$ cat config.mk
export PLATFORM = ihp-sg13g2
export DESIGN_NAME = nn_layer_sequencer
export DESIGN_NICKNAME = d
export VERILOG_FILES = /design/src/rtl/nn_layer_sequencer.sv
export SDC_FILE = /design/constraint.sdc
export NUM_CORES = 1
export LEC_CHECK = 0
export ABC_AREA = 1
export BUFFER_PORTS_ARGS = -buffer_cell sg13g2_buf_2
export CORE_MARGIN = 20
export CORE_UTILIZATION = 52
export CTS_BUF_LIST = sg13g2_buf_16
export DETAILED_ROUTE_END_ITERATION = 7
export MAX_ROUTING_LAYER = Metal4
export PLACE_DENSITY = 0.72
export SKIP_CTS_REPAIR_TIMING = 1
export SLEW_MARGIN = 40
export SYNTH_ARGS = -nofsm -noshare
export SYNTH_HDL_FRONTEND = slang
export SYNTH_SLANG_ARGS = --single-unit
$ cat constraint.sdc
create_clock -name clk -period 1.6 [get_ports clk]
set_input_delay 0.24 -clock clk [delete_from_list [all_inputs] [get_ports clk]]
set_output_delay 0.24 -clock clk [all_outputs]
set_load 0.03 [all_outputs]
$ cat src/rtl/nn_layer_sequencer.sv
// -----------------------------------------------------------------------------
// nn_layer_sequencer
//
// Top-level layer scheduler for the network datapath. One go request runs
// layers 0..num_layers-1 in order. Each layer goes through the same steps:
//   1. Pulse the RAM read driver.
//   2. Wait for the rising edge of the driver's sum_trigger.
//   3. Wait for sum_trigger to drop.
//   4. Pulse the activation/accumulate stage and wait for its done.
// At the end of the run it gives a single done pulse. A watchdog timeout or an
// illegal layer count instead sets a sticky error, which stays until clear_err.
//
// Ports
//   clk         clock; all state updates on the rising edge
//   reset       synchronous, active-high reset
//   go          start request, sampled only while idle
//   num_layers  number of layers to run, sampled with go (legal 1..MAX_LYR)
//   clear_err   leaves the error state and clears err_code
//   drv_start   1-cycle start pulse to the RAM read driver
//   drv_layer   layer index presented to the read driver
//   drv_sum     read driver sum_trigger (high for up to 2 cycles)
//   act_start   1-cycle start pulse to the activation stage
//   act_done    activation stage completion, level or pulse
//   busy        high while a run is in progress
//   done        1-cycle pulse after the last layer completes
//   err         sticky error flag
//   err_code    0 none, 1 bad num_layers, 2 driver timeout, 3 activation timeout
// -----------------------------------------------------------------------------
module nn_layer_sequencer #(
  parameter int LAYER_W = 2,
  parameter int MAX_LYR = 3,
  parameter int TIMEOUT = 1024,
  parameter int CNT_W   = 11
) (
  input  logic               clk,
  input  logic               reset,
  input  logic               go,
  input  logic [LAYER_W-1:0] num_layers,
  input  logic               clear_err,
  output logic               drv_start,
  output logic [LAYER_W-1:0] drv_layer,
  input  logic               drv_sum,
  output logic               act_start,
  input  logic               act_done,
  output logic               busy,
  output logic               done,
  output logic               err,
  output logic [1:0]         err_code
);

  typedef enum logic [3:0] {
    S_IDLE,
    S_ISSUE,
    S_WAIT_SUM,
    S_DRAIN,
    S_ACT,
    S_WAIT_ACT,
    S_NEXT,
    S_FIN,
    S_ERR
  } state_t;

  typedef enum logic [1:0] {
    ERR_NONE  = 2'd0,
    ERR_COUNT = 2'd1,
    ERR_DRV   = 2'd2,
    ERR_ACT   = 2'd3
  } err_code_t;

  localparam int NUM_CODES = 1 << LAYER_W;

  // Lookup of which num_layers encodings are legal. The table is built at
  // elaboration, so the run-time check is a single bit select. This also
  // works when MAX_LYR covers every encoding of num_layers.
  function automatic logic [NUM_CODES-1:0] legal_counts();
    logic [NUM_CODES-1:0] map;
    map = '0;
    for (int i = 1; i < NUM_CODES; i++) begin
      map[i] = (i <= MAX_LYR);
    end
    return map;
  endfunction

  localparam logic [NUM_CODES-1:0] LEGAL     = legal_counts();
  localparam logic [CNT_W-1:0]     WDOG_LAST = CNT_W'(TIMEOUT - 1);

  state_t             state_q, state_d;
  logic [LAYER_W-1:0] layer_q, layer_d;
  logic [LAYER_W-1:0] n_lyr_q, n_lyr_d;
  logic [CNT_W-1:0]   wdog_q, wdog_d;
  err_code_t          code_q, code_d;
  logic               sum_q;
  logic               sum_rise;

  // Only a fresh rising edge of sum_trigger counts. If sum_trigger is still
  // high from an earlier layer, it does not end the wait.
  assign sum_rise = drv_sum & ~sum_q;

  // NOTE: sequential state uses non-blocking assignments only, so every
  // register samples the values from before the clock edge.
  always_ff @(posedge clk) begin
    if (reset) begin
      state_q <= S_IDLE;
      layer_q <= '0;
      n_lyr_q <= '0;
      wdog_q  <= '0;
      code_q  <= ERR_NONE;
      sum_q   <= 1'b0;
    end else begin
      state_q <= state_d;
      layer_q <= layer_d;
      n_lyr_q <= n_lyr_d;
      wdog_q  <= wdog_d;
      code_q  <= code_d;
      sum_q   <= drv_sum;
    end
  end

  // NOTE: every signal written here gets a hold-value default first. Without
  // that, any path that skips an assignment would infer a latch.
  always_comb begin
    state_d = state_q;
    layer_d = layer_q;
    n_lyr_d = n_lyr_q;
    wdog_d  = wdog_q;
    code_d  = code_q;

    unique case (state_q)
      S_IDLE: begin
        if (go) begin
          if (LEGAL[num_layers]) begin
            state_d = S_ISSUE;
            layer_d = '0;
            n_lyr_d = num_layers;
          end else begin
            state_d = S_ERR;
            code_d  = ERR_COUNT;
          end
        end
      end

      S_ISSUE: begin
        state_d = S_WAIT_SUM;
        wdog_d  = '0;
      end

      // The watchdog exits at TIMEOUT-1, so the counter never wraps.
      S_WAIT_SUM: begin
        if (sum_rise) begin
          state_d = S_DRAIN;
        end else if (wdog_q == WDOG_LAST) begin
          state_d = S_ERR;
          code_d  = ERR_DRV;
        end else begin
          wdog_d = wdog_q + CNT_W'(1);
        end
      end

      // Hold here until the driver has dropped sum_trigger and is back in
      // idle. A two-cycle trigger therefore yields only one act_start.
      S_DRAIN: begin
        if (!drv_sum) begin
          state_d = S_ACT;
        end
      end

      S_ACT: begin
        state_d = S_WAIT_ACT;
        wdog_d  = '0;
      end

      S_WAIT_ACT: begin
        if (act_done) begin
          state_d = S_NEXT;
        end else if (wdog_q == WDOG_LAST) begin
          state_d = S_ERR;
          code_d  = ERR_ACT;
        end else begin
          wdog_d = wdog_q + CNT_W'(1);
        end
      end

      S_NEXT: begin
        if (layer_q == n_lyr_q - LAYER_W'(1)) begin
          state_d = S_FIN;
        end else begin
          layer_d = layer_q + LAYER_W'(1);
          state_d = S_ISSUE;
        end
      end

      // layer_q keeps the last layer index until the next go.
      S_FIN: begin
        state_d = S_IDLE;
      end

      S_ERR: begin
        if (clear_err) begin
          state_d = S_IDLE;
          code_d  = ERR_NONE;
        end
      end

      default: begin
        state_d = S_IDLE;
      end
    endcase
  end

  // Moore outputs decoded straight from the state register.
  assign drv_start = (state_q == S_ISSUE);
  assign act_start = (state_q == S_ACT);
  assign done      = (state_q == S_FIN);
  assign err       = (state_q == S_ERR);
  assign busy      = (state_q != S_IDLE) && (state_q != S_ERR);
  assign drv_layer = layer_q;
  assign err_code  = code_q;

endmodule

==> impl_metrics.env, run 1 <==
export IMPL_diodes=0
export IMPL_worst_hold_path_num_cells=2
export IMPL_grt_antenna_before_repair=0
export IMPL_finalWirelength_um=4601
export IMPL_yosysTopAreaCellShare_pct=40.35
export IMPL_io_buffers=16
export IMPL_layout_nets=268
export IMPL_finalSetupViolCount=0
export IMPL_worstSetupPathType="register to register"
export IMPL_final_design_area_no_fill_um2=3270
export IMPL_min_period_ns=1.487
export IMPL_die_w_um=111.7
export IMPL_synth_ff_type="dfrbpq_1"
export IMPL_cp_startpoint="wdog_q[1]"
export IMPL_grt_pass1_wl_um=7502
export IMPL_seq_area_um2=1078
export IMPL_rows=18
export IMPL_drtIter0Drc=86
export IMPL_clk_pin_slew_ns=0.02
export IMPL_syn_to_final_growth_pct=22.42
export IMPL_clockRootBuffer="buf_16"
export IMPL_placed_cell_area_um2=3017
export IMPL_ir_drop_uv=12520
export IMPL_worstHoldPathType="input pin to register"
export IMPL_synth_largest_area_cell="dfrbpq_1"
export IMPL_numCtsBuffers=5
export IMPL_critPathArrivalTime_ns=1.51
export IMPL_clock_fmax_mhz=672.4
export IMPL_crit_required_ns=1.62
export IMPL_reg2reg_setup_slack_ns=0.11
export IMPL_power_per_cell_area_nw_per_um2=841.9
export IMPL_gp_congestion=0.5879
export IMPL_timing_rr_start="wdog_q[1]"
export IMPL_die_area_um2=12470
export IMPL_avgSynthCellArea_um2=12.97
export IMPL_start_kind="register"
export IMPL_max_cap_violations=0
export IMPL_drv_fanout=0
export IMPL_power_switching_w=0.0009363
export IMPL_routedWlPerCell_um=17.70
export IMPL_ys_seq_area_share_pct=40.35
export IMPL_n_tap_cell=0
export IMPL_reg2reg_depth=12
export IMPL_vias_per_cell=5.423
export IMPL_fp_coreArea_um2=4834
export IMPL_rsz0062_at_grt="no"
export IMPL_clockBufferDepth=2
export IMPL_die_h_um=111.7
export IMPL_synth_seq_cells=22
export IMPL_multiInputGateArea_um2=1393
export IMPL_dr_pass1_iters=4
export IMPL_tightestPinTransition_ns=0.2411
export IMPL_hold_viol_final=0
export IMPL_yosysMostFrequentCell="inv_1"
export IMPL_power_frac_comb_pct=39.7
export IMPL_fin_skew_ns=0.001949
export IMPL_crit_path_end_kind="register"
export IMPL_critPathMaxFanout=8
export IMPL_p_int_w=0.001816
export IMPL_num_vias=1410
export IMPL_ios=17
export IMPL_fill_cells=248
export IMPL_grt_total_usage_pct=7.458
export IMPL_seq_power_share_pct=37.4
export IMPL_p_clk_share_pct=22.8
export IMPL_max_slew_margin_pct=90.38
export IMPL_drive_above_1_share_pct=21.54
export IMPL_grt_pass1_vias=1363
export IMPL_grt_max_degree=9
export IMPL_cts_sinks=22
export IMPL_overflow=0
export IMPL_synth_area_leaders="dfrbpq_1 (40%), nor2_2 (7.3%), nand2_1 (6.8%)"
export IMPL_final_setup_tns_ns=0
export IMPL_synth_common_cells="inv_1 (26), nand2_1 (25), dfrbpq_1 (22)"
export IMPL_synth_distinct_cells=25
export IMPL_totalPowerFinal_w=0.002753
export IMPL_fin_ws_ns=0.1128
export IMPL_hpwl_um=3724
export IMPL_slew_violations=0
export IMPL_synthCells=206
export IMPL_place_ws_ns=0.1203
export IMPL_fin_crit_sh_pct=92.95
export IMPL_yosys_warnings=1
export IMPL_status="finished, final reports clean"
export IMPL_p_leak_nw=116.6
export IMPL_drc=0
export IMPL_htreeDepth=2
export IMPL_syn_area_um2=2671
export IMPL_worstSkewPairLatency_ns=0.13
export IMPL_crit_end="wdog_q[6]"
export IMPL_timing_rr_end="wdog_q[6]"
export IMPL_cts_tree="done"
export IMPL_swShare_pct=34.01
export IMPL_start_util_pct=55.26
export IMPL_postRouteAntennaNets=0
## placed cells by master (no fill, tap or decap), types with 5 or more instances in the layout
cell type	netlist	final
inv_1	26	28
nand2_1	25	25
dfrbpq_1	22	22
tiehi	1	22
nor2_1	19	19
nor2_2	18	18
nand3_1	17	17
buf_2	2	17
a21oi_1	14	14
nand2_2	13	13
o21ai_1	13	13
buf_1	1	13
nor3_1	9	9
nor2b_1	6	6
nand2b_1	6	6
buf_16	0	5
## worst max-delay path, stage by stage (launching register included)
cell and delay, ns:
dfrbpq_1 0.21, nand2_2 0.10, nor3_2 0.09, nand4_1 0.15, nor3_2 0.17, nand3_1 0.14
nand2_2 0.07, nand2_2 0.08, nand2_2 0.08, inv_4 0.03, buf_2 0.13, nor2_2 0.07
nor2_2 0.04
## flip-flops by register name, summed over array words and instances (netlist names)
register   count
state_q        4
err_code       2
wdog_q        11
drv_layer      2
n_lyr_q        2
sum_q          1
## layout make-up
cell class | instances | area share, %
Clock buffer | 5 | 6.937
Clock inverter | 2 | 0.3330
Inverter | 27 | 4.661
Multi-Input combinational cell | 152 | 42.62
Sequential cell | 22 | 32.96
Tie cell | 22 | 4.883
Timing Repair Buffer | 30 | 7.603
## metal layers
layer   GRT usage, %  up-vias  routed length, um
Metal1             -      764                  -
Metal2         14.78      615               2596
Metal3         7.563       31               1840
Metal4             0        0                164
Metal5             -        -                  0
## cell families after synthesis
logic type / count (synthesis) / share of synthesized area, %
AOI/OAI and AO/OA: 27 / 9.171
xor gates and xnor gates: 1 / 0.5435
buffers and inverters: 31 / 7.201
DFF: 22 / 40.35
other: 1 / 0.2717
and+or+nand+nor: 124 / 42.46
## metrics by stage
stage / hold slack [ns] / utilization, % / instances
2_1_floorplan: 0.2918 / - / 227
3_3_place_gp: 0.2879 / 62.42 / 251
3_5_place_dp: 0.2916 / 62.42 / 251
4_1_cts: 0.2779 / 67.34 / 258
5_1_grt: 0.2856 / 67.64 / 260
6_report: 0.2785 / 67.64 / 260
## power by group through the flow
stage          logic, W  clock network (W)  registers [W]
2_1_floorplan  0.000868                  0        0.00103
6_report        0.00109           0.000628        0.00103
3_3_place_gp    0.00108                  0        0.00103
3_5_place_dp    0.00109                  0        0.00104
4_1_cts         0.00109           0.000641        0.00103
5_1_grt         0.00121           0.000656        0.00104
## worst min path at each step
stage	endpoint	start	slack (ns)
after floorplan	wdog_q[2]	wdog_q[2]	0.29
after detailed placement	err_code[1]	err_code[1]	0.29
after global placement	err_code[1]	err_code[1]	0.29
after global routing	err_code[1]	reset	0.29
final	err_code[1]	reset	0.28
after CTS	err_code[1]	reset	0.28
No activity file was read; power rests on OpenSTA's default activity.
==> run 2: changes to the inputs <==
--- a/config.mk
+++ b/config.mk
@@ -5,14 +5,13 @@
 export SDC_FILE = /design/constraint.sdc
 export NUM_CORES = 1
 export LEC_CHECK = 0
-export ABC_AREA = 1
 export BUFFER_PORTS_ARGS = -buffer_cell sg13g2_buf_2
-export CORE_MARGIN = 20
 export CORE_UTILIZATION = 52
 export CTS_BUF_LIST = sg13g2_buf_16
 export DETAILED_ROUTE_END_ITERATION = 7
+export GPL_ROUTABILITY_DRIVEN = 0
 export MAX_ROUTING_LAYER = Metal4
-export PLACE_DENSITY = 0.72
+export PLACE_DENSITY = 0.71
 export SKIP_CTS_REPAIR_TIMING = 1
 export SLEW_MARGIN = 40
 export SYNTH_ARGS = -nofsm -noshare
==> run 2 against run 1 <==
Power shrank 22%; area after synthesis grew 9.2%; clock skew is essentially flat; flip-flop and latch count is the same; setup slack gained 0.073 ns; critical endpoint is now err; largest power group is now registers; sequential power shrank 15%.
==> impl_metrics.env, run 2 <==
export IMPL_status="finished, final reports clean"
export IMPL_ys_seq_area_share_pct=36.94
export IMPL_hpwl_um=4124
export IMPL_overflow=0
export IMPL_synthMuxAreaShare_pct=5.659
export IMPL_grt_pass1_vias=1512
export IMPL_fin_skew_ns=0.001586
export IMPL_regMostFlops="wdog_q"
export IMPL_yosysTopAreaCellShare_pct=36.94
export IMPL_finalSetupViolCount=0
export IMPL_power_per_cell_area_nw_per_um2=643.8
export IMPL_fin_ws_ns=0.1857
export IMPL_placed_cell_area_um2=3081
export IMPL_cpPeakStageDelay_ns=0.30
export IMPL_synth_distinct_cells=37
export IMPL_start_util_pct=54.60
export IMPL_tightestPinTransition_ns=0.3115
export IMPL_synth_seq_cells=22
export IMPL_max_cap_violations=0
export IMPL_seq_area_um2=1078
export IMPL_multiInputGateArea_um2=1586
export IMPL_worstSkewPairLatency_ns=0.13
export IMPL_largestRegisters="wdog_q x11, state_q x4"
export IMPL_synth_largest_area_cell="dfrbpq_1"
export IMPL_synthCells=191
export IMPL_clockBufferDepth=2
export IMPL_wl_metal4_um=119
export IMPL_max_slew_margin_pct=87.58
export IMPL_totalPowerFinal_w=0.002136
export IMPL_drive_above_1_share_pct=12.66
export IMPL_grt_pass1_wl_um=8841
export IMPL_drv_fanout=0
export IMPL_critPathArrivalTime_ns=1.17
export IMPL_cts_tree="done"
export IMPL_layout_nets=245
export IMPL_synth_xor_area_share_pct=0.9951
export IMPL_final_design_area_no_fill_um2=3319
export IMPL_worstSetupPathType="register to primary output"
export IMPL_cp_buffers_inverters=3
export IMPL_fill_cells=298
export IMPL_drtIter0Drc=85
export IMPL_synth_common_cells="dfrbpq_1 (22), and2_1 (14), nand2_1 (14)"
export IMPL_die_area_um2=12080
export IMPL_p_leak_nw=139.8
export IMPL_routedWlPerCell_um=22.01
export IMPL_rsz0062_at_grt="no"
export IMPL_largest_reg_flops=11
export IMPL_ios=17
export IMPL_cts_sinks=22
export IMPL_holdWs_ns=0.2779
export IMPL_start_kind="register"
export IMPL_syn_to_final_growth_pct=13.74
export IMPL_synth_area_leaders="dfrbpq_1 (37%), mux2_1 (5.0%), and2_1 (4.4%)"
export IMPL_numCtsBuffers=5
export IMPL_place_ws_ns=0.2456
export IMPL_synth_ff_type="dfrbpq_1"
export IMPL_crit_path_end_kind="primary output"
export IMPL_cp_top_family="buffers and inverters"
export IMPL_maxUsedRoutingLayer="Metal4"
export IMPL_crit_required_ns=1.36
export IMPL_yosysMostFrequentCell="dfrbpq_1"
export IMPL_metal2Wirelength_um=2774
export IMPL_worstHoldPathType="register to register"
export IMPL_fin_crit_sh_pct=88.39
export IMPL_finalWirelength_um=5217
export IMPL_yosys_area_share_simple_pct=35.01
export IMPL_n_tap_cell=0
export IMPL_hold_viol_final=0
export IMPL_clockRootBuffer="buf_16"
export IMPL_syn_area_um2=2918
export IMPL_grt_antenna_before_repair=0
export IMPL_grt_total_usage_pct=8.922
export IMPL_diodes=0
export IMPL_min_period_ns=1.414
export IMPL_synth_compound_area_share_pct=12.68
export IMPL_layout_common_cells="dfrbpq_1 (22), tiehi (22), buf_2 (16)"
export IMPL_final_setup_tns_ns=0
export IMPL_synth_comb_area_leader="simple AND/OR/NAND/NOR gates"
export IMPL_slew_violations=0
export IMPL_rows=19
export IMPL_ir_drop_uv=6828
export IMPL_fp_coreArea_um2=5343
export IMPL_die_h_um=109.9
export IMPL_postRouteAntennaNets=0
export IMPL_yosys_warnings=1
export IMPL_crit_chain="buf_1, nor3_1, inv_1, nor2_1, buf_2"
export IMPL_drc=0
export IMPL_num_vias=1473
export IMPL_grt_max_degree=9
export IMPL_vias_per_cell=6.215
export IMPL_avgSynthCellArea_um2=15.28
export IMPL_clk_pin_slew_ns=0.02
export IMPL_io_buffers=16
export IMPL_die_w_um=109.9
export IMPL_clock_fmax_mhz=707.1
export IMPL_wl_metal3_um=2324
export IMPL_dr_pass1_iters=4
export IMPL_crit_path_top_delay_cell="nor3_1"
export IMPL_htreeDepth=2
export IMPL_critPathMaxFanout=8
run 2: cell type report:
class,count,share of cell area [%]
Clock buffer,5,6.834
Clock inverter,2,0.3280
Inverter,6,0.9841
Multi-Input combinational cell,153,47.79
Sequential cell,22,32.48
Tie cell,22,4.811
Timing Repair Buffer,27,6.780
run 2: worst register-to-register path: cells and delay by family, from the launching register on:
kind            cells  stage delay [ns]
compound gates      1             0.07
mux                 1             0.18
simple gates        3             0.65
flops               1             0.20
buf+inv             1             0.17
run 2: metal layers:
metal / vias up / track usage [%]
Metal1: 768 / -
Metal2: 670 / 16.23
Metal4: 0 / 0.03997
Metal5: - / -
Metal3: 35 / 10.09
run 2: cells by family (layout without fill, tap and decap cells):
| logic type | after synthesis | after routing |
|---|---|---|
| flip-flops | 22 | 22 |
| AO/OA/AOI/OAI | 36 | 36 |
| other | 1 | 22 |
| AND/OR/NAND/NOR | 106 | 106 |
| buffers and inverters | 15 | 40 |
| XOR/XNOR | 2 | 2 |
| multiplexers | 9 | 9 |
run 2: power breakdown:
| part | internal [W] | switching (W) | total, W |
|---|---|---|---|
| Sequential | 0.000832 | 0.0000394 | 0.000872 |
| Clock | 0.000458 | 0.000176 | 0.000634 |
| Combinational | 0.000252 | 0.000379 | 0.000630 |
| Total | 0.00154 | 0.000594 | 0.00214 |
run 2: path summary, 6_finish.rpt:
path                   start  slack, ns  depth (start not counted)     endpoint
setup / recovery  state_q[1]       0.19                          5          err
setup reg to reg  state_q[1]       0.19                          6  err_code[0]
hold / removal    wdog_q[10]       0.28                          1   wdog_q[10]
hold reg to reg   wdog_q[10]       0.28                          1   wdog_q[10]
run 2: per-stage QoR:
step | util [%] | instances
floorplan | - | 212
detailed placement | 57.66 | 230
CTS | 62.11 | 237
global route | 62.11 | 237
finish | 62.11 | 237
global placement | 57.66 | 230
==> run 3: changes to the inputs <==
--- a/config.mk
+++ b/config.mk
@@ -5,6 +5,7 @@
 export SDC_FILE = /design/constraint.sdc
 export NUM_CORES = 1
 export LEC_CHECK = 0
+export ABC_CLOCK_PERIOD_IN_PS = 1800
 export BUFFER_PORTS_ARGS = -buffer_cell sg13g2_buf_2
 export CORE_UTILIZATION = 52
 export CTS_BUF_LIST = sg13g2_buf_16
@@ -12,6 +13,7 @@
 export GPL_ROUTABILITY_DRIVEN = 0
 export MAX_ROUTING_LAYER = Metal4
 export PLACE_DENSITY = 0.71
+export SETUP_SLACK_MARGIN = 0.2
 export SKIP_CTS_REPAIR_TIMING = 1
 export SLEW_MARGIN = 40
 export SYNTH_ARGS = -nofsm -noshare
==> constraint.sdc (replaced) <==
create_clock -name clk -period 1.8 [get_ports clk]
set_input_delay 0.27 -clock clk [delete_from_list [all_inputs] [get_ports clk]]
set_output_delay 0.27 -clock clk [all_outputs]
set_load 0.03 [all_outputs]
==> run 3 against run 2 <==
Wire length increased by 0.29%; first-iteration DRC count increased by 59%; setup slack improved by 0.22 ns; die area unchanged; flip-flop and latch count unchanged; final cell count decreased by 0.42%; clock power decreased by 12%; cell area decreased by 0.16%; critical path type is now register to register; via count increased by 1.5%; largest power group unchanged; non-clock buffer count decreased by 1; critical path depth increased by 2.
==> impl_metrics.env, run 3 (same netlist as run 2, synthesis figures left out) <==
export IMPL_status="finished, final reports clean"
export IMPL_cts_tree="done"
export IMPL_hold_viol_final=0
export IMPL_cp_buffers_inverters=3
export IMPL_worstSetupPathType="register to register"
export IMPL_drv_fanout=0
export IMPL_overflow=0
export IMPL_clockRootBuffer="buf_16"
export IMPL_dr_pass1_iters=4
export IMPL_clockBufferDepth=2
export IMPL_fin_skew_ns=0.0008702
export IMPL_layout_common_cells="dfrbpq_1 (22), tiehi (22), buf_2 (17)"
export IMPL_htreeDepth=2
export IMPL_slew_violations=0
export IMPL_layout_nets=244
export IMPL_die_area_um2=12080
export IMPL_drtIter0Drc=135
export IMPL_maxUsedRoutingLayer="Metal4"
export IMPL_start_kind="register"
export IMPL_finalWirelength_um=5232
export IMPL_fin_ws_ns=0.4065
export IMPL_holdPathEnd="wdog_q[10]"
export IMPL_crit_path_end_kind="register"
export IMPL_rsz0062_at_grt="no"
export IMPL_regMostFlops="wdog_q"
export IMPL_metal2Wirelength_um=2829
export IMPL_max_cap_violations=0
export IMPL_num_vias=1495
export IMPL_drive_above_1_share_pct=13.14
export IMPL_die_h_um=109.9
export IMPL_crit_path_top_delay_cell="a21oi_2"
export IMPL_worstHoldPathType="register to register"
export IMPL_power_per_cell_area_nw_per_um2=570.2
export IMPL_drc=0
export IMPL_finalSetupViolCount=0
export IMPL_wl_metal3_um=2115
export IMPL_reg2reg_depth=7
export IMPL_numCtsBuffers=5
export IMPL_fin_crit_sh_pct=77.42
export IMPL_grt_antenna_before_repair=0
export IMPL_critPathArrivalTime_ns=1.41
export IMPL_rows=19
export IMPL_fp_coreArea_um2=5343
export IMPL_place_ws_ns=0.4454
export IMPL_reg2reg_setup_slack_ns=0.41
export IMPL_worst_hold_path_num_cells=1
export IMPL_worstSkewPairLatency_ns=0.13
export IMPL_cp_top_family="buffers and inverters"
export IMPL_postRouteAntennaNets=0
export IMPL_cp_depth=7
export IMPL_max_slew_margin_pct=89.08
export IMPL_min_period_ns=1.394
export IMPL_totalPowerFinal_w=0.001889
export IMPL_p_leak_nw=144.5
export IMPL_ir_drop_uv=3806
export IMPL_start_util_pct=54.60
export IMPL_grt_pass1_vias=1476
export IMPL_final_setup_tns_ns=0
export IMPL_timing_rr_end="wdog_q[0]"
export IMPL_io_buffers=16
export IMPL_vias_per_cell=6.335
export IMPL_cts_sinks=22
export IMPL_hpwl_um=4122
export IMPL_grt_pass1_wl_um=8589
export IMPL_clock_fmax_mhz=717.6
export IMPL_largestRegisters="wdog_q x11, state_q x4"
export IMPL_routedWlPerCell_um=22.17
export IMPL_die_w_um=109.9
export IMPL_tightestPinTransition_ns=0.2737
export IMPL_grt_total_usage_pct=8.779
export IMPL_critPathMaxFanout=8
export IMPL_crit_chain="buf_1, inv_1, buf_1, nand4_1, a21oi_2, a21o_1, a21o_1"
export IMPL_cpPeakStageDelay_ns=0.21
export IMPL_syn_to_final_growth_pct=13.56
export IMPL_timing_rr_start="state_q[3]"
export IMPL_largest_reg_flops=11
export IMPL_wl_metal4_um=287
export IMPL_holdWs_ns=0.2763
export IMPL_ios=17
export IMPL_grt_max_degree=9
export IMPL_crit_required_ns=1.82
export IMPL_clk_pin_slew_ns=0.02
export IMPL_n_tap_cell=0
export IMPL_hp_start="wdog_q[10]"
export IMPL_diodes=0
-- run 3: changes by cell type in the layout (fill, tap and decap cells not counted) --
cell / change
buf_1: -2
buf_2: +1
-- run 3: worst max-delay path by stage --
stage,start,to,slack [ns]
2_1_floorplan,state_q[1],err_code[0],0.56
3_3_place_gp,state_q[3],wdog_q[0],0.46
3_5_place_dp,state_q[3],wdog_q[0],0.45
4_1_cts,state_q[1],err,0.42
5_1_grt,state_q[3],wdog_q[0],0.33
6_report,state_q[3],wdog_q[0],0.41
-- run 3: through the flow --
| stage | util [%] | instances | cell area [um2] |
|---|---|---|---|
| after floorplan | - | 212 | 3070 |
| after global placement | 57.56 | 229 | 3075 |
| after detailed placement | 57.56 | 229 | 3075 |
| after CTS | 62.00 | 236 | 3313 |
| after global routing | 62.00 | 236 | 3313 |
| final | 62.00 | 236 | 3313 |
-- run 3: report_power, final --
group | total [W] | internal (W) | switching (W)
Combinational | 0.000549 | 0.000223 | 0.000325
Sequential | 0.000784 | 0.000740 | 0.0000436
Clock | 0.000557 | 0.000407 | 0.000150
-- run 3: final cells by class --
cell class | count | area, um2
clock buffers | 5 | 226.8
clock inverters | 2 | 10.89
fillers | 278 | 2030
inverters | 6 | 32.66
multi-input cells | 153 | 1586
flip-flops and latches | 22 | 1078
tie cells | 22 | 159.7
repair buffers | 26 | 219.5
-- run 3: routing by layer --
metal   track usage, %  vias to the layer above
Metal2           17.23                      670
Metal1               -                      767
Metal3           9.024                       58
Metal5               -                        -
Metal4               0                        0
